This run uses the ASAP7 PDK with modified .lib files. The gates' delay, capacitance and power values were changed, so the results differ from those of the original ASAP7. The other PDK files (.lef, .gds, wire RC) are unchanged.

`config.mk`:
```
export PLATFORM = asap7
export DESIGN_NAME = jk_seq_ctrl
export DESIGN_NICKNAME = d
export VERILOG_FILES = /design/src/rtl/jk_seq_ctrl.sv
export SDC_FILE = /design/constraint.sdc
export NUM_CORES = 1
export LEC_CHECK = 0
export ABC_AREA = 1
export BUFFER_PORTS_ARGS = -buffer_cell BUFx2_ASAP7_75t_R
export CORE_ASPECT_RATIO = 1.4
export CORE_MARGIN = 0.75
export CORE_UTILIZATION = 25
export CORNER = TC
export CTS_BUF_LIST = BUFx4_ASAP7_75t_R BUFx8_ASAP7_75t_R BUFx16f_ASAP7_75t_R
export DETAILED_ROUTE_END_ITERATION = 7
export HOLD_SLACK_MARGIN = 3.0
export SLEW_MARGIN = 20
export SYNTH_ARGS = -nofsm -noshare
export SYNTH_HDL_FRONTEND = slang
export SYNTH_SLANG_ARGS = --single-unit
export TC_NLDM_LIB_FILES = /design/modified/asap7sc7p5t_AO_RVT_TT_nldm_211120.lib /design/modified/asap7sc7p5t_INVBUF_RVT_TT_nldm_220122.lib /design/modified/asap7sc7p5t_OA_RVT_TT_nldm_211120.lib /design/modified/asap7sc7p5t_SIMPLE_RVT_TT_nldm_211120.lib /design/modified/asap7sc7p5t_SEQ_RVT_TT_nldm_220123.lib
```
`constraint.sdc`:
```
# times in ps, capacitances in fF
create_clock -name C -period 670 [get_ports C]
set_clock_uncertainty 10 [all_clocks]
set_input_delay 33.5 -clock C [delete_from_list [all_inputs] [get_ports C]]
set_output_delay 33.5 -clock C [all_outputs]
set_load 2 [all_outputs]
```
`src/rtl/jk_seq_ctrl.sv`:
```
// rtl/jk_seq_ctrl.sv - JK flip-flop bank sequencing controller
//
// Takes one command at a time over a valid/ready handshake. It then drives
// per-bit J/K for a programmed number of steps to load, clear, set, count
// modulo-MOD or shift an internal bank of WIDTH JK flip-flops.
//
// Ports:
//   C          clock, rising edge
//   CLR_       asynchronous active-low reset
//   cmd_valid  command present
//   cmd_ready  high only when idle; command accepted on valid&ready edge
//   cmd_op     000 NOP, 001 LOAD, 010 CLEAR, 011 SET,
//              100 UP, 101 DOWN, 110 SHL, 111 SHR
//   cmd_data   LOAD value / serial-in source for shifts
//   cmd_n      step count for NOP/UP/DOWN/SHL/SHR
//   Q, Q_      bank state and its complement
//   J_o, K_o   J/K drive applied at the current edge
//   busy       high in EXEC or DONE
//   done       one-cycle pulse in DONE
//   wrap       sticky per command: counter wrapped at least once
module jk_seq_ctrl #(
  parameter int WIDTH = 4,
  parameter int MOD   = 10,
  parameter int CNTW  = 8
) (
  input  logic             C,
  input  logic             CLR_,
  input  logic             cmd_valid,
  output logic             cmd_ready,
  input  logic [2:0]       cmd_op,
  input  logic [WIDTH-1:0] cmd_data,
  input  logic [CNTW-1:0]  cmd_n,
  output logic [WIDTH-1:0] Q,
  output logic [WIDTH-1:0] Q_,
  output logic [WIDTH-1:0] J_o,
  output logic [WIDTH-1:0] K_o,
  output logic             busy,
  output logic             done,
  output logic             wrap
);

  typedef enum logic [1:0] {
    ST_IDLE = 2'd0,
    ST_EXEC = 2'd1,
    ST_DONE = 2'd2
  } state_t;

  typedef enum logic [2:0] {
    OP_NOP   = 3'd0,
    OP_LOAD  = 3'd1,
    OP_CLEAR = 3'd2,
    OP_SET   = 3'd3,
    OP_UP    = 3'd4,
    OP_DOWN  = 3'd5,
    OP_SHL   = 3'd6,
    OP_SHR   = 3'd7
  } op_t;

  // One bit wider than Q so MOD = 2^WIDTH still fits.
  localparam logic [WIDTH:0] MOD_M1 = (WIDTH+1)'(MOD - 1);

  state_t             state_q, state_d;
  op_t                op_q, op_d;
  logic [WIDTH-1:0]   data_q, data_d;
  logic [CNTW-1:0]    rem_q, rem_d;
  logic               wrap_q, wrap_d;
  logic [WIDTH-1:0]   bank_q, bank_d;

  logic [WIDTH-1:0]   nxt;
  logic               wrap_step;
  logic [WIDTH-1:0]   j_drv, k_drv;

  // Target value of the bank after one step of the latched op.
  always_comb begin
    nxt       = bank_q;
    wrap_step = 1'b0;
    unique case (op_q)
      OP_NOP:   nxt = bank_q;
      OP_LOAD:  nxt = data_q;
      OP_CLEAR: nxt = '0;
      OP_SET:   nxt = '1;
      OP_UP: begin
        // >= rather than == so an out-of-range LOAD value wraps too.
        if ({1'b0, bank_q} >= MOD_M1) begin
          nxt       = '0;
          wrap_step = 1'b1;
        end else begin
          nxt = bank_q + WIDTH'(1);
        end
      end
      OP_DOWN: begin
        if (bank_q == '0) begin
          nxt       = MOD_M1[WIDTH-1:0];
          wrap_step = 1'b1;
        end else begin
          nxt = bank_q - WIDTH'(1);
        end
      end
      OP_SHL:   nxt = {bank_q[WIDTH-2:0], data_q[0]};
      OP_SHR:   nxt = {data_q[WIDTH-1], bank_q[WIDTH-1:1]};
      default:  nxt = bank_q;
    endcase
  end

  // Control FSM: next state, latched command fields and J/K drive.
  always_comb begin
    state_d = state_q;
    op_d    = op_q;
    data_d  = data_q;
    rem_d   = rem_q;
    wrap_d  = wrap_q;
    j_drv   = '0;
    k_drv   = '0;
    unique case (state_q)
      ST_IDLE: begin
        if (cmd_valid) begin
          op_d   = op_t'(cmd_op);
          data_d = cmd_data;
          wrap_d = 1'b0;
          if (cmd_op == OP_LOAD || cmd_op == OP_CLEAR || cmd_op == OP_SET) begin
            rem_d   = CNTW'(1);
            state_d = ST_EXEC;
          end else if (cmd_n == '0) begin
            rem_d   = '0;
            state_d = ST_DONE;
          end else begin
            rem_d   = cmd_n;
            state_d = ST_EXEC;
          end
        end
      end
      ST_EXEC: begin
        // Toggle exactly the bits that must change; J=K=0 holds the rest.
        j_drv  = bank_q ^ nxt;
        k_drv  = bank_q ^ nxt;
        rem_d  = rem_q - CNTW'(1);
        wrap_d = wrap_q | wrap_step;
        if (rem_q == CNTW'(1)) begin
          state_d = ST_DONE;
        end
      end
      ST_DONE: begin
        state_d = ST_IDLE;
      end
      default: begin
        state_d = ST_IDLE;
      end
    endcase
  end

  // JK flip-flop bank: driven only from J/K, never from nxt directly.
  always_comb begin
    bank_d = bank_q;
    for (int i = 0; i < WIDTH; i++) begin
      unique case ({j_drv[i], k_drv[i]})
        2'b11:   bank_d[i] = ~bank_q[i];
        2'b10:   bank_d[i] = 1'b1;
        2'b01:   bank_d[i] = 1'b0;
        default: bank_d[i] = bank_q[i];
      endcase
    end
  end

  always_ff @(posedge C or negedge CLR_) begin
    if (!CLR_) begin
      state_q <= ST_IDLE;
      op_q    <= OP_NOP;
      data_q  <= '0;
      rem_q   <= '0;
      wrap_q  <= 1'b0;
      bank_q  <= '0;
    end else begin
      state_q <= state_d;
      op_q    <= op_d;
      data_q  <= data_d;
      rem_q   <= rem_d;
      wrap_q  <= wrap_d;
      bank_q  <= bank_d;
    end
  end

  assign Q         = bank_q;
  assign Q_        = ~bank_q;
  assign J_o       = j_drv;
  assign K_o       = k_drv;
  assign cmd_ready = (state_q == ST_IDLE);
  assign busy      = (state_q == ST_EXEC) || (state_q == ST_DONE);
  assign done      = (state_q == ST_DONE);
  assign wrap      = wrap_q;

endmodule

```
`asap7_excerpts/config.mk`:
```
# From asap7/config.mk (excerpt)
# The design's config.mk overrides what is set with ?=.
export DONT_USE_CELLS          = *x1p*_ASAP7* *xp*_ASAP7*
export DONT_USE_CELLS          += SDF* ICG*
export IO_PLACER_H             ?= M4
export IO_PLACER_V             ?= M5
export PLACE_DENSITY ?= 0.60
export MIN_ROUTING_LAYER       ?= M2
export MIN_CLK_ROUTING_LAYER   ?= M4
export MAX_ROUTING_LAYER       ?= M7
```
`asap7_excerpts/tech.lef`:
```
# From asap7/lef/asap7_tech_1x_201209.lef (excerpt)
LAYER M1
  TYPE ROUTING ;
  DIRECTION VERTICAL ;
  PITCH 0.036 ;
  WIDTH 0.018 ;
END M1
LAYER M2
  TYPE ROUTING ;
  DIRECTION HORIZONTAL ;
  WIDTH 0.018 ;
  PITCH 0.045 0.036 ;
END M2
LAYER M3
  TYPE ROUTING ;
  DIRECTION VERTICAL ;
  PITCH 0.036 ;
  WIDTH 0.018 ;
END M3
LAYER M4
  TYPE ROUTING ;
  DIRECTION HORIZONTAL ;
  PITCH 0.048 ;
  WIDTH 0.024 ;
END M4
LAYER M5
  TYPE ROUTING ;
  DIRECTION VERTICAL ;
  PITCH 0.048 ;
  WIDTH 0.024 ;
END M5
LAYER M6
  TYPE ROUTING ;
  DIRECTION HORIZONTAL ;
  PITCH 0.064 ;
  WIDTH 0.032 ;
END M6
LAYER M7
  TYPE ROUTING ;
  DIRECTION VERTICAL ;
  PITCH 0.064 ;
  WIDTH 0.032 ;
  TYPE ROUTING ;
  DIRECTION VERTICAL ;
END M7
# From asap7/lef/asap7sc7p5t_28_R_1x_220121a.lef (excerpt)
SITE asap7sc7p5t
  CLASS CORE ;
  SIZE 0.054 BY 0.270 ;
END asap7sc7p5t
```
`asap7_excerpts/setRC.tcl`:
```
# From asap7/setRC.tcl (excerpt)
# Resistance in kohm and capacitance in fF, per um of wire. Final timing uses extracted values instead.
set_layer_rc -layer M2 -resistance 4.62311E-02 -capacitance 1.84542E-01
set_layer_rc -layer M3 -resistance 3.63251E-02 -capacitance 1.53955E-01
set_layer_rc -layer M4 -resistance 2.03083E-02 -capacitance 1.89434E-01
set_layer_rc -layer M5 -resistance 1.93005E-02 -capacitance 1.71593E-01
set_layer_rc -layer M6 -resistance 1.18619E-02 -capacitance 1.76146E-01
set_layer_rc -layer M7 -resistance 1.25311E-02 -capacitance 1.47030E-01
set_wire_rc -signal -resistance 3.23151E-02 -capacitance 1.73323E-01
set_wire_rc -clock -resistance 5.13971E-02 -capacitance 1.44549E-01
```
`asap7_excerpts/modified/cells.lib`:
```
/* Modified .lib (not the original ASAP7 values) */
/* An excerpt, not the whole library; the values are the modified ones that the flow read. Cells:
   for some kinds of gate, the type with the most instances after synthesis of run 1. Some cells of
   the worst setup path after synthesis of run 1 are included. Delay tables are given for some arcs
   of that path, cut to the rows and columns near its slews and loads. Of an arc's conditions, only
   those that set its delay on the path are kept. Further tables are examples, with their first few
   index points only. All files have the units and conditions of the first. Other cells, attributes
   and tables are omitted. */
/* /design/modified/asap7sc7p5t_AO_RVT_TT_nldm_211120.lib (modified) */
library (asap7sc7p5t_AO_RVT_TT_nldm_211120) {
  delay_model : table_lookup;
  capacitive_load_unit (1,ff);
  leakage_power_unit : "1pW";
  time_unit : "1ps";
  voltage_unit : "1V";
  nom_voltage : 0.7;
  lu_table_template (delay_template_7x7_x1) {
    variable_1 : input_net_transition;
    variable_2 : total_output_net_capacitance;
  }
  cell (AO21x1_ASAP7_75t_R) {
    area : 0.08748;
    leakage_power () {
      value : 258.439;
    }
    pin (Y) {
      direction : output;
      function : "(A1 * A2) + (B)";
      max_capacitance : 46.08;
      timing () {
        related_pin : "A1";
        timing_sense : positive_unate;
        timing_type : combinational;
        cell_fall (delay_template_7x7_x1) {
          index_1 ("5, 10");
          index_2 ("0.72, 1.44");
          values ( \
            "20.2942, 23.4231", \
            "21.8036, 24.9365" \
          );
        }
      }
      timing () {
        related_pin : "B";
        timing_sense : positive_unate;
        timing_type : combinational;
        when : "(!A1 * A2)";
        cell_fall (delay_template_7x7_x1) {
          index_1 ("20, 40");
          index_2 ("0.72, 1.44");
          values ( \
            "25.3559, 28.4781", \
            "29.81, 33.0374" \
          );
        }
      }
    }
    pin (A1) {
      direction : input;
      capacitance : 0.417019;
      rise_capacitance : 0.417019;
      fall_capacitance : 0.410609;
    }
    pin (A2) {
      direction : input;
      capacitance : 0.427515;
      rise_capacitance : 0.427515;
      fall_capacitance : 0.427207;
    }
    pin (B) {
      direction : input;
      capacitance : 0.428053;
      rise_capacitance : 0.423382;
      fall_capacitance : 0.428053;
    }
  }
  cell (AOI21x1_ASAP7_75t_R) {
    area : 0.11664;
    pin (Y) {
      direction : output;
      function : "(!A1 * !B) + (!A2 * !B)";
      max_capacitance : 23.04;
      timing () {
        related_pin : "A1";
        timing_sense : negative_unate;
        timing_type : combinational;
        cell_rise (delay_template_7x7_x1) {
          index_1 ("10, 20, 40");
          index_2 ("1.44, 2.88");
          values ( \
            "14.3949, 20.3244", \
            "16.9846, 22.9251", \
            "20.8026, 27.878" \
          );
        }
      }
    }
    pin (A1) {
      direction : input;
      capacitance : 0.83439;
      rise_capacitance : 0.824122;
      fall_capacitance : 0.83439;
    }
    pin (A2) {
      direction : input;
      capacitance : 0.722467;
      rise_capacitance : 0.722467;
      fall_capacitance : 0.721849;
    }
    pin (B) {
      direction : input;
      capacitance : 0.850778;
      rise_capacitance : 0.850778;
      fall_capacitance : 0.8493;
    }
  }
}
/* /design/modified/asap7sc7p5t_INVBUF_RVT_TT_nldm_220122.lib (modified) */
library (asap7sc7p5t_INVBUF_RVT_TT_nldm_211120) {
  lu_table_template (delay_template_7x7_x1) {
    variable_1 : input_net_transition;
    variable_2 : total_output_net_capacitance;
  }
  cell (BUFx2_ASAP7_75t_R) {
    area : 0.0729;
    leakage_power () {
      value : 200.546;
    }
    pin (Y) {
      direction : output;
      function : "A";
      max_capacitance : 92.16;
      timing () {
        related_pin : "A";
        timing_sense : positive_unate;
        timing_type : combinational;
        cell_rise (delay_template_7x7_x1) {
          index_1 ("20, 40, 80");
          index_2 ("1.44, 2.88");
          values ( \
            "23.5402, 27.0459", \
            "29.2868, 32.9024", \
            "37.074, 40.7973" \
          );
        }
      }
    }
    pin (A) {
      direction : input;
      capacitance : 0.528936;
      rise_capacitance : 0.528936;
      fall_capacitance : 0.528888;
    }
  }
  cell (INVx1_ASAP7_75t_R) {
    area : 0.04374;
    leakage_power () {
      value : 109.991;
    }
    pin (Y) {
      direction : output;
      function : "!A";
      max_capacitance : 46.08;
    }
    pin (A) {
      direction : input;
      capacitance : 0.626127;
      rise_capacitance : 0.626127;
      fall_capacitance : 0.625843;
    }
  }
  cell (INVx2_ASAP7_75t_R) {
    area : 0.05832;
    pin (Y) {
      direction : output;
      function : "!A";
      max_capacitance : 92.16;
      timing () {
        related_pin : "A";
        timing_sense : negative_unate;
        timing_type : combinational;
        cell_rise (delay_template_7x7_x1) {
          index_1 ("40, 80");
          index_2 ("2.88, 5.76");
          values ( \
            "38.7612, 53.6756", \
            "52.5782, 73.5336" \
          );
        }
      }
    }
    pin (A) {
      direction : input;
      capacitance : 1.20474;
      rise_capacitance : 1.20474;
      fall_capacitance : 1.20353;
    }
  }
}
/* /design/modified/asap7sc7p5t_OA_RVT_TT_nldm_211120.lib (modified) */
library (asap7sc7p5t_OA_RVT_TT_nldm_211120) {
  lu_table_template (delay_template_7x7_x1) {
    variable_1 : input_net_transition;
    variable_2 : total_output_net_capacitance;
  }
  cell (OAI21x1_ASAP7_75t_R) {
    area : 0.11664;
    leakage_power () {
      value : 172.305;
    }
    pin (Y) {
      direction : output;
      function : "(!A1 * !A2) + (!B)";
      max_capacitance : 46.08;
      timing () {
        related_pin : "A1";
        timing_sense : negative_unate;
        timing_type : combinational;
        cell_rise (delay_template_7x7_x1) {
          index_1 ("5, 10");
          index_2 ("0.72, 1.44");
          values ( \
            "14.2576, 18.1903", \
            "16.3511, 20.3233" \
          );
        }
      }
    }
    pin (A1) {
      direction : input;
      capacitance : 1.1124;
      rise_capacitance : 1.1124;
      fall_capacitance : 1.09705;
    }
    pin (A2) {
      direction : input;
      capacitance : 0.952497;
      rise_capacitance : 0.952497;
      fall_capacitance : 0.952422;
    }
    pin (B) {
      direction : input;
      capacitance : 1.25069;
      rise_capacitance : 1.24855;
      fall_capacitance : 1.25069;
    }
  }
}
/* /design/modified/asap7sc7p5t_SIMPLE_RVT_TT_nldm_211120.lib (modified) */
library (asap7sc7p5t_SIMPLE_RVT_TT_nldm_211120) {
  lu_table_template (delay_template_7x7_x1) {
    variable_1 : input_net_transition;
    variable_2 : total_output_net_capacitance;
  }
  power_lut_template (power_template_7x7_x1) {
    variable_1 : input_transition_time;
    variable_2 : total_output_net_capacitance;
  }
  cell (AND2x2_ASAP7_75t_R) {
    area : 0.08748;
    pin (Y) {
      direction : output;
      function : "(A * B)";
      max_capacitance : 92.16;
      timing () {
        related_pin : "B";
        timing_sense : positive_unate;
        timing_type : combinational;
        cell_fall (delay_template_7x7_x1) {
          index_1 ("10, 20");
          index_2 ("1.44, 2.88, 5.76");
          values ( \
            "21.3188, 24.5238, 29.9776", \
            "25.1037, 28.2878, 33.7567" \
          );
        }
      }
    }
    pin (A) {
      direction : input;
      capacitance : 0.507492;
      rise_capacitance : 0.507492;
      fall_capacitance : 0.493608;
    }
    pin (B) {
      direction : input;
      capacitance : 0.552638;
      rise_capacitance : 0.552326;
      fall_capacitance : 0.552638;
    }
  }
  cell (AND3x1_ASAP7_75t_R) {
    area : 0.08748;
    leakage_power () {
      value : 171.292;
    }
    pin (Y) {
      direction : output;
      function : "(A * B * C)";
      max_capacitance : 46.08;
      internal_power () {
        related_pin : "C";
        rise_power (power_template_7x7_x1) {
          index_1 ("5, 10");
          index_2 ("0.72, 1.44");
          values ( \
            "0.157686, 0.164564", \
            "0.1525, 0.159064" \
          );
        }
      }
    }
    pin (A) {
      direction : input;
      capacitance : 0.619243;
      rise_capacitance : 0.618557;
      fall_capacitance : 0.619243;
    }
    pin (B) {
      direction : input;
      capacitance : 0.580666;
      rise_capacitance : 0.580666;
      fall_capacitance : 0.568156;
    }
    pin (C) {
      direction : input;
      capacitance : 0.579904;
      rise_capacitance : 0.579904;
      fall_capacitance : 0.566241;
    }
  }
  cell (NAND2x1_ASAP7_75t_R) {
    area : 0.08748;
    leakage_power () {
      value : 110.395;
    }
    pin (Y) {
      direction : output;
      function : "(!A) + (!B)";
      max_capacitance : 46.08;
      timing () {
        related_pin : "A";
        timing_sense : negative_unate;
        timing_type : combinational;
        cell_rise (delay_template_7x7_x1) {
          index_1 ("5, 10");
          index_2 ("0.72, 1.44");
          values ( \
            "12.3487, 15.8761", \
            "14.3901, 18.0333" \
          );
        }
      }
      internal_power () {
        related_pin : "B";
        rise_power (power_template_7x7_x1) {
          index_1 ("5, 10");
          index_2 ("0.72, 1.44");
          values ( \
            "0.29472, 0.306444", \
            "0.283126, 0.292311" \
          );
        }
      }
    }
    pin (A) {
      direction : input;
      capacitance : 0.990183;
      rise_capacitance : 0.990183;
      fall_capacitance : 0.953971;
    }
    pin (B) {
      direction : input;
      capacitance : 0.990331;
      rise_capacitance : 0.988843;
      fall_capacitance : 0.990331;
    }
  }
  cell (NOR2x1_ASAP7_75t_R) {
    area : 0.08748;
    leakage_power () {
      value : 107.502;
    }
    pin (Y) {
      direction : output;
      function : "(!A * !B)";
      max_capacitance : 46.08;
      timing () {
        related_pin : "A";
        timing_sense : negative_unate;
        timing_type : combinational;
        cell_rise (delay_template_7x7_x1) {
          index_1 ("5, 10");
          index_2 ("0.72, 1.44");
          values ( \
            "15.0038, 19.5394", \
            "17.4345, 22.0059" \
          );
        }
      }
    }
    pin (A) {
      direction : input;
      capacitance : 0.961306;
      rise_capacitance : 0.925193;
      fall_capacitance : 0.961306;
    }
    pin (B) {
      direction : input;
      capacitance : 0.976493;
      rise_capacitance : 0.976493;
      fall_capacitance : 0.974122;
    }
  }
  cell (OR2x2_ASAP7_75t_R) {
    area : 0.08748;
    leakage_power () {
      value : 175.718;
    }
    pin (Y) {
      direction : output;
      function : "(A) + (B)";
      max_capacitance : 92.16;
      timing () {
        related_pin : "A";
        timing_sense : positive_unate;
        timing_type : combinational;
        cell_rise (delay_template_7x7_x1) {
          index_1 ("5, 10");
          index_2 ("1.44, 2.88, 5.76");
          values ( \
            "24.2971, 28.7275, 36.653", \
            "26.6139, 31.0652, 38.9943" \
          );
        }
      }
    }
    pin (A) {
      direction : input;
      capacitance : 0.567523;
      rise_capacitance : 0.554913;
      fall_capacitance : 0.567523;
    }
    pin (B) {
      direction : input;
      capacitance : 0.583256;
      rise_capacitance : 0.583256;
      fall_capacitance : 0.581906;
    }
  }
  cell (TIEHIx1_ASAP7_75t_R) {
    area : 0.04374;
    leakage_power () {
      value : 1.70982;
    }
    pin (H) {
      direction : output;
      function : "1";
    }
  }
  cell (XOR2x2_ASAP7_75t_R) {
    area : 0.16038;
    leakage_power () {
      value : 428.338;
    }
    pin (Y) {
      direction : output;
      function : "(A * !B) + (!A * B)";
      max_capacitance : 92.16;
      timing () {
        related_pin : "A";
        timing_sense : positive_unate;
        timing_type : combinational;
        when : "!B";
        cell_rise (delay_template_7x7_x1) {
          index_1 ("5, 10, 20");
          index_2 ("1.44, 2.88, 5.76");
          values ( \
            "32.2523, 37.7221, 47.0965", \
            "33.9412, 39.4073, 48.7816", \
            "37.0729, 42.5136, 51.8551" \
          );
        }
      }
    }
    pin (A) {
      direction : input;
      capacitance : 0.856378;
      rise_capacitance : 0.780407;
      fall_capacitance : 0.856378;
    }
    pin (B) {
      direction : input;
      capacitance : 0.903989;
      rise_capacitance : 0.903989;
      fall_capacitance : 0.896833;
    }
  }
}
/* /design/modified/asap7sc7p5t_SEQ_RVT_TT_nldm_220123.lib (modified) */
library (asap7sc7p5t_SEQ_RVT_TT_nldm_220123) {
  lu_table_template (delay_template_7x7) {
    variable_1 : input_net_transition;
    variable_2 : total_output_net_capacitance;
  }
  power_lut_template (passive_power_template_7x1) {
    variable_1 : input_transition_time;
  }
  cell (DFFASRHQNx1_ASAP7_75t_R) {
    area : 0.37908;
    leakage_power () {
      value : 698.303;
    }
    pin (QN) {
      direction : output;
      function : "IQN";
      max_capacitance : 46.08;
      timing () {
        related_pin : "CLK";
        timing_sense : non_unate;
        timing_type : rising_edge;
        cell_fall (delay_template_7x7) {
          index_1 ("5, 10");
          index_2 ("2.88, 5.76");
          values ( \
            "92.0861, 110.484", \
            "94.4552, 112.853" \
          );
        }
      }
    }
    pin (CLK) {
      direction : input;
      capacitance : 0.407351;
      rise_capacitance : 0.407351;
      fall_capacitance : 0.405764;
      internal_power () {
        when : "(!D * !RESETN * !SETN * !QN)";
        rise_power (passive_power_template_7x1) {
          index_1 ("5, 10, 20");
          values ( \
            "0.496646, 0.491241, 0.482164" \
          );
        }
      }
    }
    pin (D) {
      direction : input;
      capacitance : 0.494278;
      rise_capacitance : 0.494278;
      fall_capacitance : 0.491704;
    }
    pin (RESETN) {
      direction : input;
      capacitance : 0.651015;
      rise_capacitance : 0.651015;
      fall_capacitance : 0.648845;
    }
    pin (SETN) {
      direction : input;
      capacitance : 0.949916;
      rise_capacitance : 0.947971;
      fall_capacitance : 0.949916;
    }
    ff (IQN,IQNN) {
      clear : "!SETN";
      clocked_on : "CLK";
      next_state : "!D";
      preset : "!RESETN";
    }
  }
}
```
Results with the modified .lib:
Word-level counts from Yosys, hierarchy flattened

Index checks and enable logic that the tools add are counted.

Register bits: 22
Input port bits: 18
Output and inout bits: 20
Logic and storage cells: 84

Add/subtract/negate cells: 3
$lt $le $gt $ge: 1
Eq/ne operators: 27
Muxes and demuxes: 22
Bitwise gates (word level): 7
Reduce and logical (&&, ||, !) cells: 15

Operators with widths:

| operator                                                            | count |
|---|---|
| 4-bit one-hot mux with 8 select lines                               | 1 |
| 8-bit two-way mux                                                   | 3 |
| 2-bit == test (second input constant)                               | 9 |
| 8-bit one-hot mux with 2 select lines                               | 1 |
| 3-bit by 2-bit == test with 1-bit output (second input constant)    | 4 |
| 3-bit == test (second input constant)                               | 4 |
| 4-bit two-way mux                                                   | 3 |
| 1-bit one-hot mux with 3 select lines                               | 4 |
| 3-bit nonzero test                                                  | 4 |
| 2-bit by 1-bit == test with 1-bit output (second input constant)    | 5 |
| 8-bit by 1-bit == test with 1-bit output (second input constant)    | 1 |
| 8-bit logical NOT                                                   | 1 |
| 2-bit two-way mux                                                   | 4 |
| 8-bit by 1-bit subtractor with 8-bit output (second input constant) | 1 |
| 3-bit by 1-bit == test with 1-bit output (second input constant)    | 2 |
| 2-bit AND reduction                                                 | 3 |
| 4-bit by 1-bit adder with 4-bit output (second input constant)      | 1 |
| 4-bit greater-or-equal comparator (second input constant)           | 1 |
| 4-bit logical NOT                                                   | 1 |
| 2-bit != test (second input constant)                               | 2 |
| 1-bit NOT                                                           | 4 |
| 4-bit NOT                                                           | 1 |
| 1-bit one-hot mux with 2 select lines                               | 2 |
| 2-bit one-hot mux with 2 select lines                               | 1 |
| 8 further kinds                                                     | 12 |

Logic depth before layout (Yosys ltp)

Gate-level depths: netlist of run 1.

Word-level depth: 7
Depth in mapped cells: 9
Gate-level depth less buffers: 8

Worst setup path after synthesis of run 1

OpenSTA, ideal clock, no wires.

Kind: reg2out
Start: register op_q[2]
End: output K_o[3]
Data arrival time: 333.7 ps
Path slack: 292.8 ps
Stages on the path, launching flop included: 9
Buffers on the path: 1
Path through: DFFASRHQNx1 -> INVx2 -> AND3x1 -> INVx2 -> AO21x1 -> AND2x2 -> AO21x1 -> AOI21x1 -> BUFx2

Word-level cells in the longest chain between the ends: 4
Elaborated cells between the ends (all ways): 11

Ends and longest elaborated chain:

| what                                        | RTL line | text |
|---|---|---|
| start: declaration                          | 63       | `op_t op_q, op_d;` |
| start signal: assignment                    | 174      | `op_q <= op_d;` |
| 3-bit == test, or another cell as far along | 77       | `unique case (op_q)` |
| 4-bit one-hot mux with 8 select lines (*)   | 77       |  |
| 4-bit XOR (*)                               | -        |  |
| 4-bit two-way mux (*)                       | -        |  |
| end: declaration                            | 36       | `output logic [WIDTH-1:0] K_o,` |

Every way passes the cells marked *; elsewhere a longest branch is shown, timed or not.

Worst setup path in the final report of run 1

Start: register bank_q[0], in the netlist Q[0]
End: output J_o[3]

Word-level cells in the longest chain between the ends: 5
Elaborated cells between the ends (all ways): 9

Ends and longest elaborated chain:

| what                                                                      | RTL line | text |
|---|---|---|
| start: declaration                                                        | 67       | `logic [WIDTH-1:0] bank_q, bank_d;` |
| start signal: assignment                                                  | 178      | `bank_q <= bank_d;` |
| 4-bit by 1-bit subtractor with 4-bit output, or another cell as far along | 96       | `nxt = bank_q - WIDTH'(1);` |
| 4-bit two-way mux, on equally long branches                               | 92, 84   |  |
| 4-bit one-hot mux with 8 select lines (*)                                 | 77       |  |
| 4-bit XOR (*)                                                             | 134      | `j_drv = bank_q ^ nxt;` |
| 4-bit two-way mux (*)                                                     | 114      | `unique case (state_q)` |
| end: declaration                                                          | 35       | `output logic [WIDTH-1:0] J_o,` |

Marks and branches as above.

Cells and area after synthesis of run 1, for the excerpt's cell types

Cells by type:

| cell type                     | count | total area (um2) |
|---|---|---|
| NAND2x1                       | 24    | 2.100 |
| DFFASRHQNx1                   | 22    | 8.340 |
| AND3x1                        | 21    | 1.837 |
| AO21x1                        | 21    | 1.837 |
| AOI21x1                       | 17    | 1.983 |
| AND2x2                        | 15    | 1.312 |
| BUFx2                         | 15    | 1.094 |
| INVx1                         | 13    | 0.569 |
| NOR2x1                        | 7     | 0.612 |
| INVx2                         | 7     | 0.408 |
| OAI21x1                       | 5     | 0.583 |
| OR2x2                         | 3     | 0.262 |
| XOR2x2                        | 2     | 0.321 |
| TIEHIx1                       | 1     | 0.044 |
| types not in the excerpt (20) | 43    | 5.701 |
| total                         | 216   | 27.002 |

Slew, load and delay along the worst setup path after synthesis of run 1

OpenSTA, ideal clock, no wires.

Kind: reg2out
Launch clock arrival: 0.0 ps

Arc by arc:

| cell type   | pins    | edges      | slew at the input (ps) | output load (fF) | cell delay (ps) | arrival at the output (ps) |
|---|---|---|---|---|---|---|
| DFFASRHQNx1 | CLK->QN | rise->fall | 0.0                    | 3.29             | 92.3            | 92.3 |
| INVx2       | A->Y    | fall->rise | 55.9                   | 4.53             | 54.1            | 146.5 |
| AND3x1      | B->Y    | rise->rise | 63.4                   | 1.76             | 40.1            | 186.6 |
| INVx2       | A->Y    | rise->fall | 23.2                   | 3.10             | 27.2            | 213.8 |
| AO21x1      | B->Y    | fall->fall | 29.9                   | 1.12             | 29.3            | 243.1 |
| AND2x2      | B->Y    | fall->fall | 13.2                   | 0.41             | 20.2            | 263.3 |
| AO21x1      | A1->Y   | fall->fall | 7.5                    | 0.83             | 21.5            | 284.9 |
| AOI21x1     | A1->Y   | fall->rise | 12.7                   | 2.53             | 19.6            | 304.5 |
| BUFx2       | A->Y    | rise->rise | 34.9                   | 2.00             | 29.2            | 333.7 |

Data arrival time: 333.7 ps
Data required time: 626.5 ps
Path slack: 292.8 ps

Results with the modified .lib:
==> results of run 1 <==
[worst min-delay path: stages]
cell	delay (ps)
BUFx2	17
AO32x1	22
AO21x1	20
[power groups by stage]
| stage | sequential (mW) | combinational, mW | clock, mW |
|---|---|---|---|
| floorplan | 0.144 | 0.270 | 0 |
| global placement | 0.153 | 0.271 | 0 |
| detailed placement | 0.153 | 0.273 | 0 |
| CTS | 0.151 | 0.275 | 0.0250 |
| global route | 0.153 | 0.286 | 0.0261 |
| finish | 0.151 | 0.272 | 0.0245 |
[area by class of cell]
class	count	area [sq um]
repair buffers	50	3.645
flip-flops and latches	22	8.340
tie cells	22	0.9623
clock buffers	3	0.3062
multi-input cells	146	15.35
fillers	526	73.73
well taps	90	2.624
inverters	24	1.327
[placed cells by master, fill, tap and decap left out, types with 13 or more instances in the layout]
master / Yosys / layout
AND2x2: 15 / 15
INVx1: 13 / 13
TIEHIx1: 1 / 22
NAND2x1: 24 / 24
AO21x1: 21 / 21
AND3x1: 21 / 21
DFFASRHQNx1: 22 / 22
BUFx2: 15 / 50
AOI21x1: 17 / 17
[cells in the mapped netlist, types with 2 or more instances]
master / instances
AND2x2: 15
AO22x1: 2
AO31x2: 2
AND3x1: 21
INVx2: 7
OR4x1: 2
OR2x2: 3
NOR2x1: 7
BUFx6f: 2
AO32x1: 3
DFFASRHQNx1: 22
AND2x4: 3
OAI21x1: 5
AOI21x1: 17
OA21x2: 4
NOR2x2: 2
AOI211x1: 7
BUFx2: 15
XOR2x2: 2
NAND2x1: 24
INVx1: 13
BUFx3: 5
INVx3: 2
AO21x1: 21
[flip-flops by register name, summed over array words and instances (netlist names)]
| signal | count |
|---|---|
| state_q | 2 |
| data_q | 4 |
| rem_q | 8 |
| Q | 4 |
| wrap | 1 |
| op_q | 3 |
[metal layers]
metal | global-route usage (%) | vias up
M7 | 0 | -
M6 | 0 | 0
M5 | 1.301 | 0
M4 | 0.9809 | 15
M3 | 9.981 | 80
M2 | 9.713 | 1054
M1 | - | 790
[repair_timing]
action / CTS / global route
setup buffers: 0 / 0
hold endpoints to repair: 31 / 0
hold buffers: 13 / 0
[kinds of logic (layout without fill, tap and decap cells)]
family          Yosys count  after routing
compound gates           64             64
xor+xnor                  2              2
buf+inv                  47             77
flops                    22             22
other cells               1             22
simple gates             80             80
[worst max path at each step]
stage | start | cells past startpoint | end
finish | Q[0]$_DFFE_PN0P_ | 8 | J_o[3]
global route | Q[0]$_DFFE_PN0P_ | 8 | K_o[3]
CTS | Q[0]$_DFFE_PN0P_ | 8 | K_o[3]
detailed placement | Q[0]$_DFFE_PN0P_ | 8 | J_o[3]
global placement | Q[0]$_DFFE_PN0P_ | 8 | J_o[3]
floorplan | op_q[2]$_DFFE_PN0P_ | 8 | K_o[3]
==> impl_metrics.json, run 1 <==
{
  "netlist.area_leader.share_pct": 30.89,
  "worst-path-buf-inv": 2,
  "drt-total-wl_um": 516,
  "vias_per_cell": 5.431,
  "hold_path_startpoint": "cmd_n[1]",
  "swShare_pct": 34.82,
  "syn-cell-area_sq_um": 27.00,
  "final_cells": 357,
  "synth_adder_area_share_pct": 0,
  "fin_area_sq_um": 32.56,
  "cap_violations": 0,
  "holdPathEnd": "rem_q[1]$_DFFE_PN0P_",
  "fin_tns_setup_ps": 0,
  "clock_path_buffers": 2,
  "synthCells": 216,
  "start_kind": "register",
  "pre_cts_slack_ps": 257.8,
  "p_int_mw": 0.2914,
  "crit_family": "simple AND/OR/NAND/NOR gates",
  "slew-limit-headroom_pct": 60.58,
  "clkSinkCount": 22,
  "grt_pass1_vias": 1965,
  "die_area_sq_um": 141.9,
  "cp_max_fo": 9,
  "cts_resized": 0,
  "p_seq_share_pct": 33.7,
  "grt-ovfl-total": 0,
  "cts_buffers": 3,
  "grt_max_degree": 23,
  "postLayoutCoreUtil_pct": 30.63,
  "rsz0062_at_grt": "false",
  "tightest_slew_ps": 126.2,
  "wl_m4_um": 29,
  "ant_nets": 0,
  "pwr-share-comb_pct": 60.8,
  "core_area_sq_um": 106.3,
  "grt_pass1_wl_um": 870,
  "io_buffers": 37,
  "p_leak_nw": 38.09,
  "slowest_stage": "DFFASRHQNx1",
  "whs_ps": 4.632,
  "drt_iter0_drc": 21,
  "start_util_pct": 25.40,
  "hold_viol": 0,
  "ys.flop_type": "DFFASRHQNx1",
  "synth_cell_types": 34,
  "dr_wl_m3_um": 263,
  "num_vias": 1939,
  "synth_comb_area_leader": "simple AND/OR/NAND/NOR gates",
  "fmax_ghz": 2.105,
  "dr.pass1.iters": 2,
  "synth-xor-area-share_pct": 1.188,
  "r2r-start": "state_q[0]$_DFFE_PN0P_",
  "grt_usage_pct": 4.572,
  "r2r_cells": 7,
  "die_y_um": 13.80,
  "seq_area_frac_synth_pct": 30.89,
  "ir_worst_vdd_mv": 2.374,
  "fin_ws_ps": 195.0,
  "total_power_mw": 0.4471,
  "yosys.area_share.simple_pct": 27.86,
  "cts_tree": "done",
  "nets": 287,
  "placed_cells": 341,
  "cts_root_buf": "BUFx4",
  "pwr_density_cell_nw_per_um2": 13730,
  "pin_count": 38,
  "syn2layout_area_growth_pct": 20.57,
  "yosys.area.top_type": "DFFASRHQNx1",
  "yosysWarnings": 1,
  "synth-compound-area-share_pct": 27.81,
  "path_clk_slew_ps": 24,
  "synth-async-reset-ratio_pct": 100.0,
  "whs_path_depth": 3,
  "worstPathCellList": "NOR2x2, INVx2, AOI21x1, NAND2x1, AND3x1, NAND2x1, AOI21x1, BUFx2",
  "clkPwrFrac_pct": 5.5,
  "rr_endpoint": "rem_q[3]$_DFFE_PN0P_",
  "setup.worst_path.class": "reg -> out",
  "critPathRequiredTime_ps": 627,
  "endpoint_kind": "primary output",
  "status": "complete, no violations",
  "r2r_slack_ps": 288,
  "gp_congestion": 0.5484,
  "setup_viol_count_final": 0,
  "antenna_cells": 0,
  "rows": 45,
  "timing.final.crit_share_pct": 70.90,
  "layout_min_cycle_time_ps": 475.0,
  "placedInstanceArea_sq_um": 31.30,
  "slew_viol_final": 0,
  "clock_latency_ps": 55,
  "hpwl_um": 413.1,
  "wl_per_cell_um": 1.445,
  "min_path_type": "in -> reg",
  "switchingPower_mw": 0.1557,
  "wl_m2_um": 209,
  "slowest_delay_ps": 133,
  "netlist_top_cells_area": "DFFASRHQNx1 (31%), NAND2x1 (7.8%), AOI21x1 (7.3%), AND3x1 (6.8%), AO21x1 (6.8%)",
  "critPathArrivalTime_ps": 432,
  "ys_seq_elements": 22,
  "cts_max_level": 1,
  "route.detailed.drc": 0,
  "die_w_um": 10.28,
  "drive_gt1_share_pct": 36.33,
  "syn_avg_cell_area_sq_um": 0.1250,
  "top_layer": "M5"
}
Note: power is estimated with default switching activity, not from simulation.
==> inputs of run 2 (changes only) <==
Clock period 670 ps to 420 ps, I/O delays scaled along.
Results with the modified .lib:
==> run 2 against run 1 <==
Against the previous run: combinational power grew 86%; worst hold slack gained 1.1 ps; final area grew 8.3%; sequential share of layout area shrank 2.0 points; global-route usage grew 0.44 points; sequential power grew 49%; flip-flop and latch count is the same.
==> impl_metrics.json, run 2 (same netlist as run 1, synthesis figures left out) <==
{
  "largest_reg_flops": 8,
  "fin_ws_ps": 11.72,
  "route.detailed.drc": 0,
  "grt_max_degree": 23,
  "top_usage_layer": "M3",
  "slew_viol_final": 0,
  "swShare_pct": 33.61,
  "fin_tns_setup_ps": 0,
  "clock_latency_ps": 55,
  "pin_count": 38,
  "wl_per_cell_um": 1.450,
  "hpwl_um": 432.7,
  "cap_violations": 0,
  "syn2layout_area_growth_pct": 30.62,
  "nets": 321,
  "final_cells": 391,
  "die_w_um": 10.28,
  "gp_congestion": 0.5616,
  "pwr_density_cell_nw_per_um2": 21840,
  "final_cell_mix": "BUFx2 (68), NAND2x1 (24), DFFASRHQNx1 (22), TIEHIx1 (22)",
  "drive_gt1_share_pct": 43.52,
  "pwr-share-comb_pct": 65.7,
  "tightest_slew_ps": 117.3,
  "placed_cells": 348,
  "num_vias": 2132,
  "layout_min_cycle_time_ps": 408.3,
  "clock_path_buffers": 2,
  "die_area_sq_um": 141.9,
  "ir_worst_vdd_mv": 4.014,
  "placedInstanceArea_sq_um": 31.92,
  "grt_pass1_vias": 2087,
  "ant_nets": 0,
  "status": "complete, no violations",
  "fin_area_sq_um": 35.27,
  "rows": 45,
  "multi_input_area_sq_um": 15.35,
  "grt-ovfl-total": 0,
  "fill_cells": 538,
  "min_path_type": "in -> reg",
  "slew-limit-headroom_pct": 63.34,
  "clkSinkCount": 22,
  "timing.final.crit_share_pct": 97.21,
  "layout_commonest_cell": "BUFx2",
  "grt_usage_pct": 5.015,
  "antenna_cells": 0,
  "cp_max_fo": 5,
  "cts_tree": "done",
  "top_register": "rem_q",
  "path_clk_slew_ps": 23,
  "setup_viol_count_final": 0,
  "grt_pass1_wl_um": 941,
  "cts_max_level": 1,
  "vias_per_cell": 5.453,
  "core_area_sq_um": 106.3,
  "die_y_um": 13.80,
  "postLayoutCoreUtil_pct": 33.18,
  "critPathArrivalTime_ps": 377,
  "start_kind": "register",
  "clkPwrFrac_pct": 5.0,
  "use_m2_pct": 10.73,
  "p_seq_share_pct": 29.2,
  "grt_use_m3_pct": 10.77,
  "fmax_ghz": 2.449,
  "cts_buffers": 3,
  "pre_cts_slack_ps": 41.25,
  "start_util_pct": 25.40,
  "setup.worst_path.class": "reg -> out",
  "hold_viol": 0,
  "p_leak_nw": 42.98,
  "critPathRequiredTime_ps": 389,
  "regArea_sq_um": 8.340,
  "dr.pass1.iters": 4,
  "drt_iter0_drc": 24,
  "p_int_mw": 0.5113,
  "cts_root_buf": "BUFx4",
  "switchingPower_mw": 0.2589,
  "use_m4_pct": 1.289,
  "io_buffers": 37,
  "drt-total-wl_um": 567,
  "endpoint_kind": "primary output"
}
==> run 2: changes by cell type in the layout (fill, tap and decap cells not counted), sizes merged <==
cell and change:
BUF +34
==> run 2: final timing paths <==
| kind | startpoint | to | slack, ps | depth (start not counted) |
|---|---|---|---|---|
| setup / recovery | op_q[2]$_DFFE_PN0P_ | J_o[3] | 12 | 8 |
| min in group asynchronous | CLR_ | rem_q[5]$_DFFE_PN0P_ | 19 | 5 |
| max in group asynchronous | CLR_ | Q[1]$_DFFE_PN0P_ | 351 | 5 |
| hold reg to reg | rem_q[6]$_DFFE_PN0P_ | rem_q[6]$_DFFE_PN0P_ | 77 | 1 |
| hold / removal | cmd_data[3] | data_q[3]$_DFFE_PN0P_ | 6 | 4 |
| setup reg to reg | state_q[0]$_DFFE_PN0P_ | rem_q[3]$_DFFE_PN0P_ | 52 | 5 |
==> run 2: layer usage <==
| layer | vias to the layer above | share of wire [%] | routed length, um |
|---|---|---|---|
| M2 | 1159 | 39 | 219 |
| M6 | 0 | 0 | 0 |
| M4 | 17 | 6.2 | 35 |
| M3 | 98 | 52 | 297 |
| M7 | - | 0 | 0 |
| M1 | 858 | - | - |
| M5 | 0 | 2.6 | 15 |
==> run 2: what timing repair did <==
| item | 4_1_cts | 5_1_grt |
|---|---|---|
| cloned | 0 | 0 |
| resized for setup | 0 | 0 |
| setup buffers | 5 | 4 |
| endpoints found under the setup margin | 8 | 6 |
| hold buffers | 31 | 0 |
| hold endpoints to repair | 36 | 0 |
==> run 2: final cells by class <==
type	count	share of cell area, %
inverters	24	3.762
flip-flops and latches	22	23.65
repair buffers	84	18.02
multi-input cells	146	43.53
tie cells	22	2.728
clock buffers	3	0.8681
well taps	90	7.441
==> run 2: worst max-delay path: stages, from the launching register on <==
cell,delay [ps]
DFFASRHQNx1,94
INVx2,43
AND3x1,39
INVx2,29
AO21x1,31
AND2x2,21
AO21x1,22
AOI21x1,15
BUFx2,27
==> run 2: power by group through the flow <==
stage	clock network (mW)	registers [mW]	logic, mW
floorplan	0	0.229	0.430
global placement	0	0.234	0.464
detailed placement	0	0.234	0.466
CTS	0.0397	0.226	0.496
global route	0.0418	0.227	0.529
finish	0.0389	0.225	0.506
==> run 2: per-stage QoR <==
step | power, mW | hold slack (ps)
finish | 0.7702 | 5.709
global route | 0.7978 | 4.879
CTS | 0.7618 | 4.654
detailed placement | 0.7000 | 19.28
global placement | 0.6980 | 17.83
floorplan | 0.6594 | -17.99
==> inputs of run 3 (changes only) <==
Settings changed: PLACE_DENSITY from default to 0.45.
Clock period 420 ps to 505 ps, I/O delays scaled along.
Results with the modified .lib:
==> run 3 against run 2 <==
Against the previous run: setup slack better by 26 ps; global-route usage hardly changed; via count is 6.8% lower; register-to-register slack better by 70 ps; routed wire length is 3.2% lower; final area is 5.4% lower; non-clock buffer count is 23 lower; critical path depth stayed put; clock power is 15% lower; final cell count is 5.9% lower.
==> impl_metrics.json, run 3 (same netlist as run 1, synthesis figures left out) <==
{
  "status": "complete, no violations",
  "final_cell_mix": "BUFx2 (61), NAND2x1 (24), DFFASRHQNx1 (22), TIEHIx1 (22)",
  "path_clk_slew_ps": 25,
  "clkPwrFrac_pct": 5.5,
  "cts_tree": "done",
  "grt_pass1_vias": 1973,
  "clock_latency_ps": 56,
  "top_register": "rem_q",
  "layout_min_cycle_time_ps": 467.4,
  "p_seq_share_pct": 33.3,
  "switchingPower_mw": 0.2090,
  "placed_cells": 341,
  "r2r_slack_ps": 121,
  "slowest_stage": "DFFASRHQNx1",
  "cts_setup_buffers": 0,
  "ir_worst_vdd_mv": 2.759,
  "dr_wl_m3_um": 294,
  "pwr_density_cell_nw_per_um2": 17960,
  "antenna_cells": 0,
  "rows": 45,
  "cts_buffers": 3,
  "num_vias": 1988,
  "fill_cells": 537,
  "largest_reg_flops": 8,
  "wl_m4_um": 25,
  "pin_count": 38,
  "start_kind": "register",
  "slew_viol_final": 0,
  "top_usage_layer": "M3",
  "cp.depth": 8,
  "dr.pass1.iters": 2,
  "ant_nets": 0,
  "p_int_mw": 0.3902,
  "grt_pass1_wl_um": 929,
  "fin_tns_setup_ps": 0,
  "drt-total-wl_um": 549,
  "route.detailed.drc": 0,
  "die_area_sq_um": 141.9,
  "worstSetupStartpoint": "Q[0]$_DFFE_PN0P_",
  "rsz0062_at_grt": "false",
  "tightest_slew_ps": 125.1,
  "grt_usage_pct": 4.994,
  "cp_max_fo": 9,
  "use_m2_pct": 10.55,
  "cts_root_buf": "BUFx4",
  "use_m4_pct": 1.149,
  "final_cells": 368,
  "syn2layout_area_growth_pct": 23.54,
  "p_leak_nw": 39.61,
  "min_path_type": "in -> async",
  "vias_per_cell": 5.402,
  "slew-limit-headroom_pct": 60.90,
  "nets": 298,
  "drt_iter0_drc": 29,
  "cts-hold-fix-buffers": 24,
  "grt_max_degree": 23,
  "grt_use_m3_pct": 11.05,
  "die_y_um": 13.80,
  "pwr-share-comb_pct": 61.2,
  "core_area_sq_um": 106.3,
  "io_buffers": 37,
  "fin_ws_ps": 37.62,
  "pre_cts_slack_ps": 101.8,
  "layout_commonest_cell": "BUFx2",
  "worstPathCellList": "NOR2x2, INVx2, AOI21x1, NAND2x1, AND3x1, NAND2x1, AOI21x1, BUFx2",
  "rr_endpoint": "rem_q[3]$_DFFE_PN0P_",
  "start_util_pct": 25.40,
  "critPathArrivalTime_ps": 432,
  "drive_gt1_share_pct": 38.85,
  "worst-path-buf-inv": 2,
  "clock_path_buffers": 2,
  "setup_viol_count_final": 0,
  "clkSinkCount": 22,
  "wl_m2_um": 219,
  "setup.worst_path.class": "reg -> out",
  "cts_max_level": 1,
  "grt-ovfl-total": 0,
  "endpoint": "J_o[3]",
  "wl_per_cell_um": 1.492,
  "die_w_um": 10.28,
  "hpwl_um": 439.7,
  "gp_congestion": 0.5308,
  "slowest_delay_ps": 134,
  "timing.final.crit_share_pct": 92.55,
  "fmax_ghz": 2.140,
  "r2r_cells": 7,
  "critPathRequiredTime_ps": 470,
  "crit_family": "simple AND/OR/NAND/NOR gates",
  "cap_violations": 0,
  "endpoint_kind": "primary output",
  "swShare_pct": 34.87,
  "cts_resized": 0,
  "hold_viol": 0,
  "r2r-start": "state_q[0]$_DFFE_PN0P_"
}
==> run 3: cell count changes in the layout (fill, tap and decap cells not counted) <==
cell	before	now
BUFx2	68	61
BUFx3	16	0
==> run 3: worst min path at each step <==
| stage | endpoint | slack [ps] | cells after the start |
|---|---|---|---|
| after detailed placement | Q[1]$_DFFE_PN0P_ | 24 | 1 |
| final | Q[2]$_DFFE_PN0P_ | 4 | 4 |
| after CTS | rem_q[5]$_DFFE_PN0P_ | 5 | 4 |
| after global placement | Q[1]$_DFFE_PN0P_ | 24 | 1 |
| after floorplan | Q[0]$_DFFE_PN0P_ | -14 | 0 |
| after global routing | rem_q[5]$_DFFE_PN0P_ | 6 | 4 |
==> run 3: metal layers <==
metal	vias up	part of all wire, %
M1	812	-
M2	1085	40
M3	73	54
M4	18	4.6
M5	0	1.8
M6	0	0
M7	-	0
==> run 3: per-stage QoR <==
stage / total power, mW / util [%] / hold slack (ps) / instance area (sq um)
after floorplan: 0.5484 / - / -13.74 / 27.92
after global placement: 0.5668 / 29.45 / 24.15 / 31.30
after detailed placement: 0.5664 / 29.45 / 24.44 / 31.30
after CTS: 0.6043 / 31.39 / 5.045 / 33.36
after global routing: 0.6237 / 31.39 / 5.868 / 33.36
final: 0.5992 / 31.39 / 4.176 / 33.36
==> run 3: cell type report <==
| class | count | area [sq um] | share of cell area (%) |
|---|---|---|---|
| multi-input cells | 146 | 15.35 | 46.02 |
| flip-flops and latches | 22 | 8.340 | 25.00 |
| repair buffers | 61 | 4.447 | 13.33 |
| well taps | 90 | 2.624 | 7.867 |
| inverters | 24 | 1.327 | 3.977 |
| tie cells | 22 | 0.9623 | 2.885 |
| clock buffers | 3 | 0.3062 | 0.9178 |
==> run 3: tightest hold or removal path, stage by stage <==
cell,delay (ps)
BUFx2,14
BUFx2,17
BUFx2,17
BUFx2,49
==> run 3: power by group through the flow <==
stage | registers [mW] | clock network [mW] | logic (mW)
after global routing | 0.203 | 0.0353 | 0.386
after detailed placement | 0.203 | 0 | 0.363
after floorplan | 0.191 | 0 | 0.358
final | 0.200 | 0.0329 | 0.367
after CTS | 0.200 | 0.0336 | 0.371
after global placement | 0.203 | 0 | 0.363
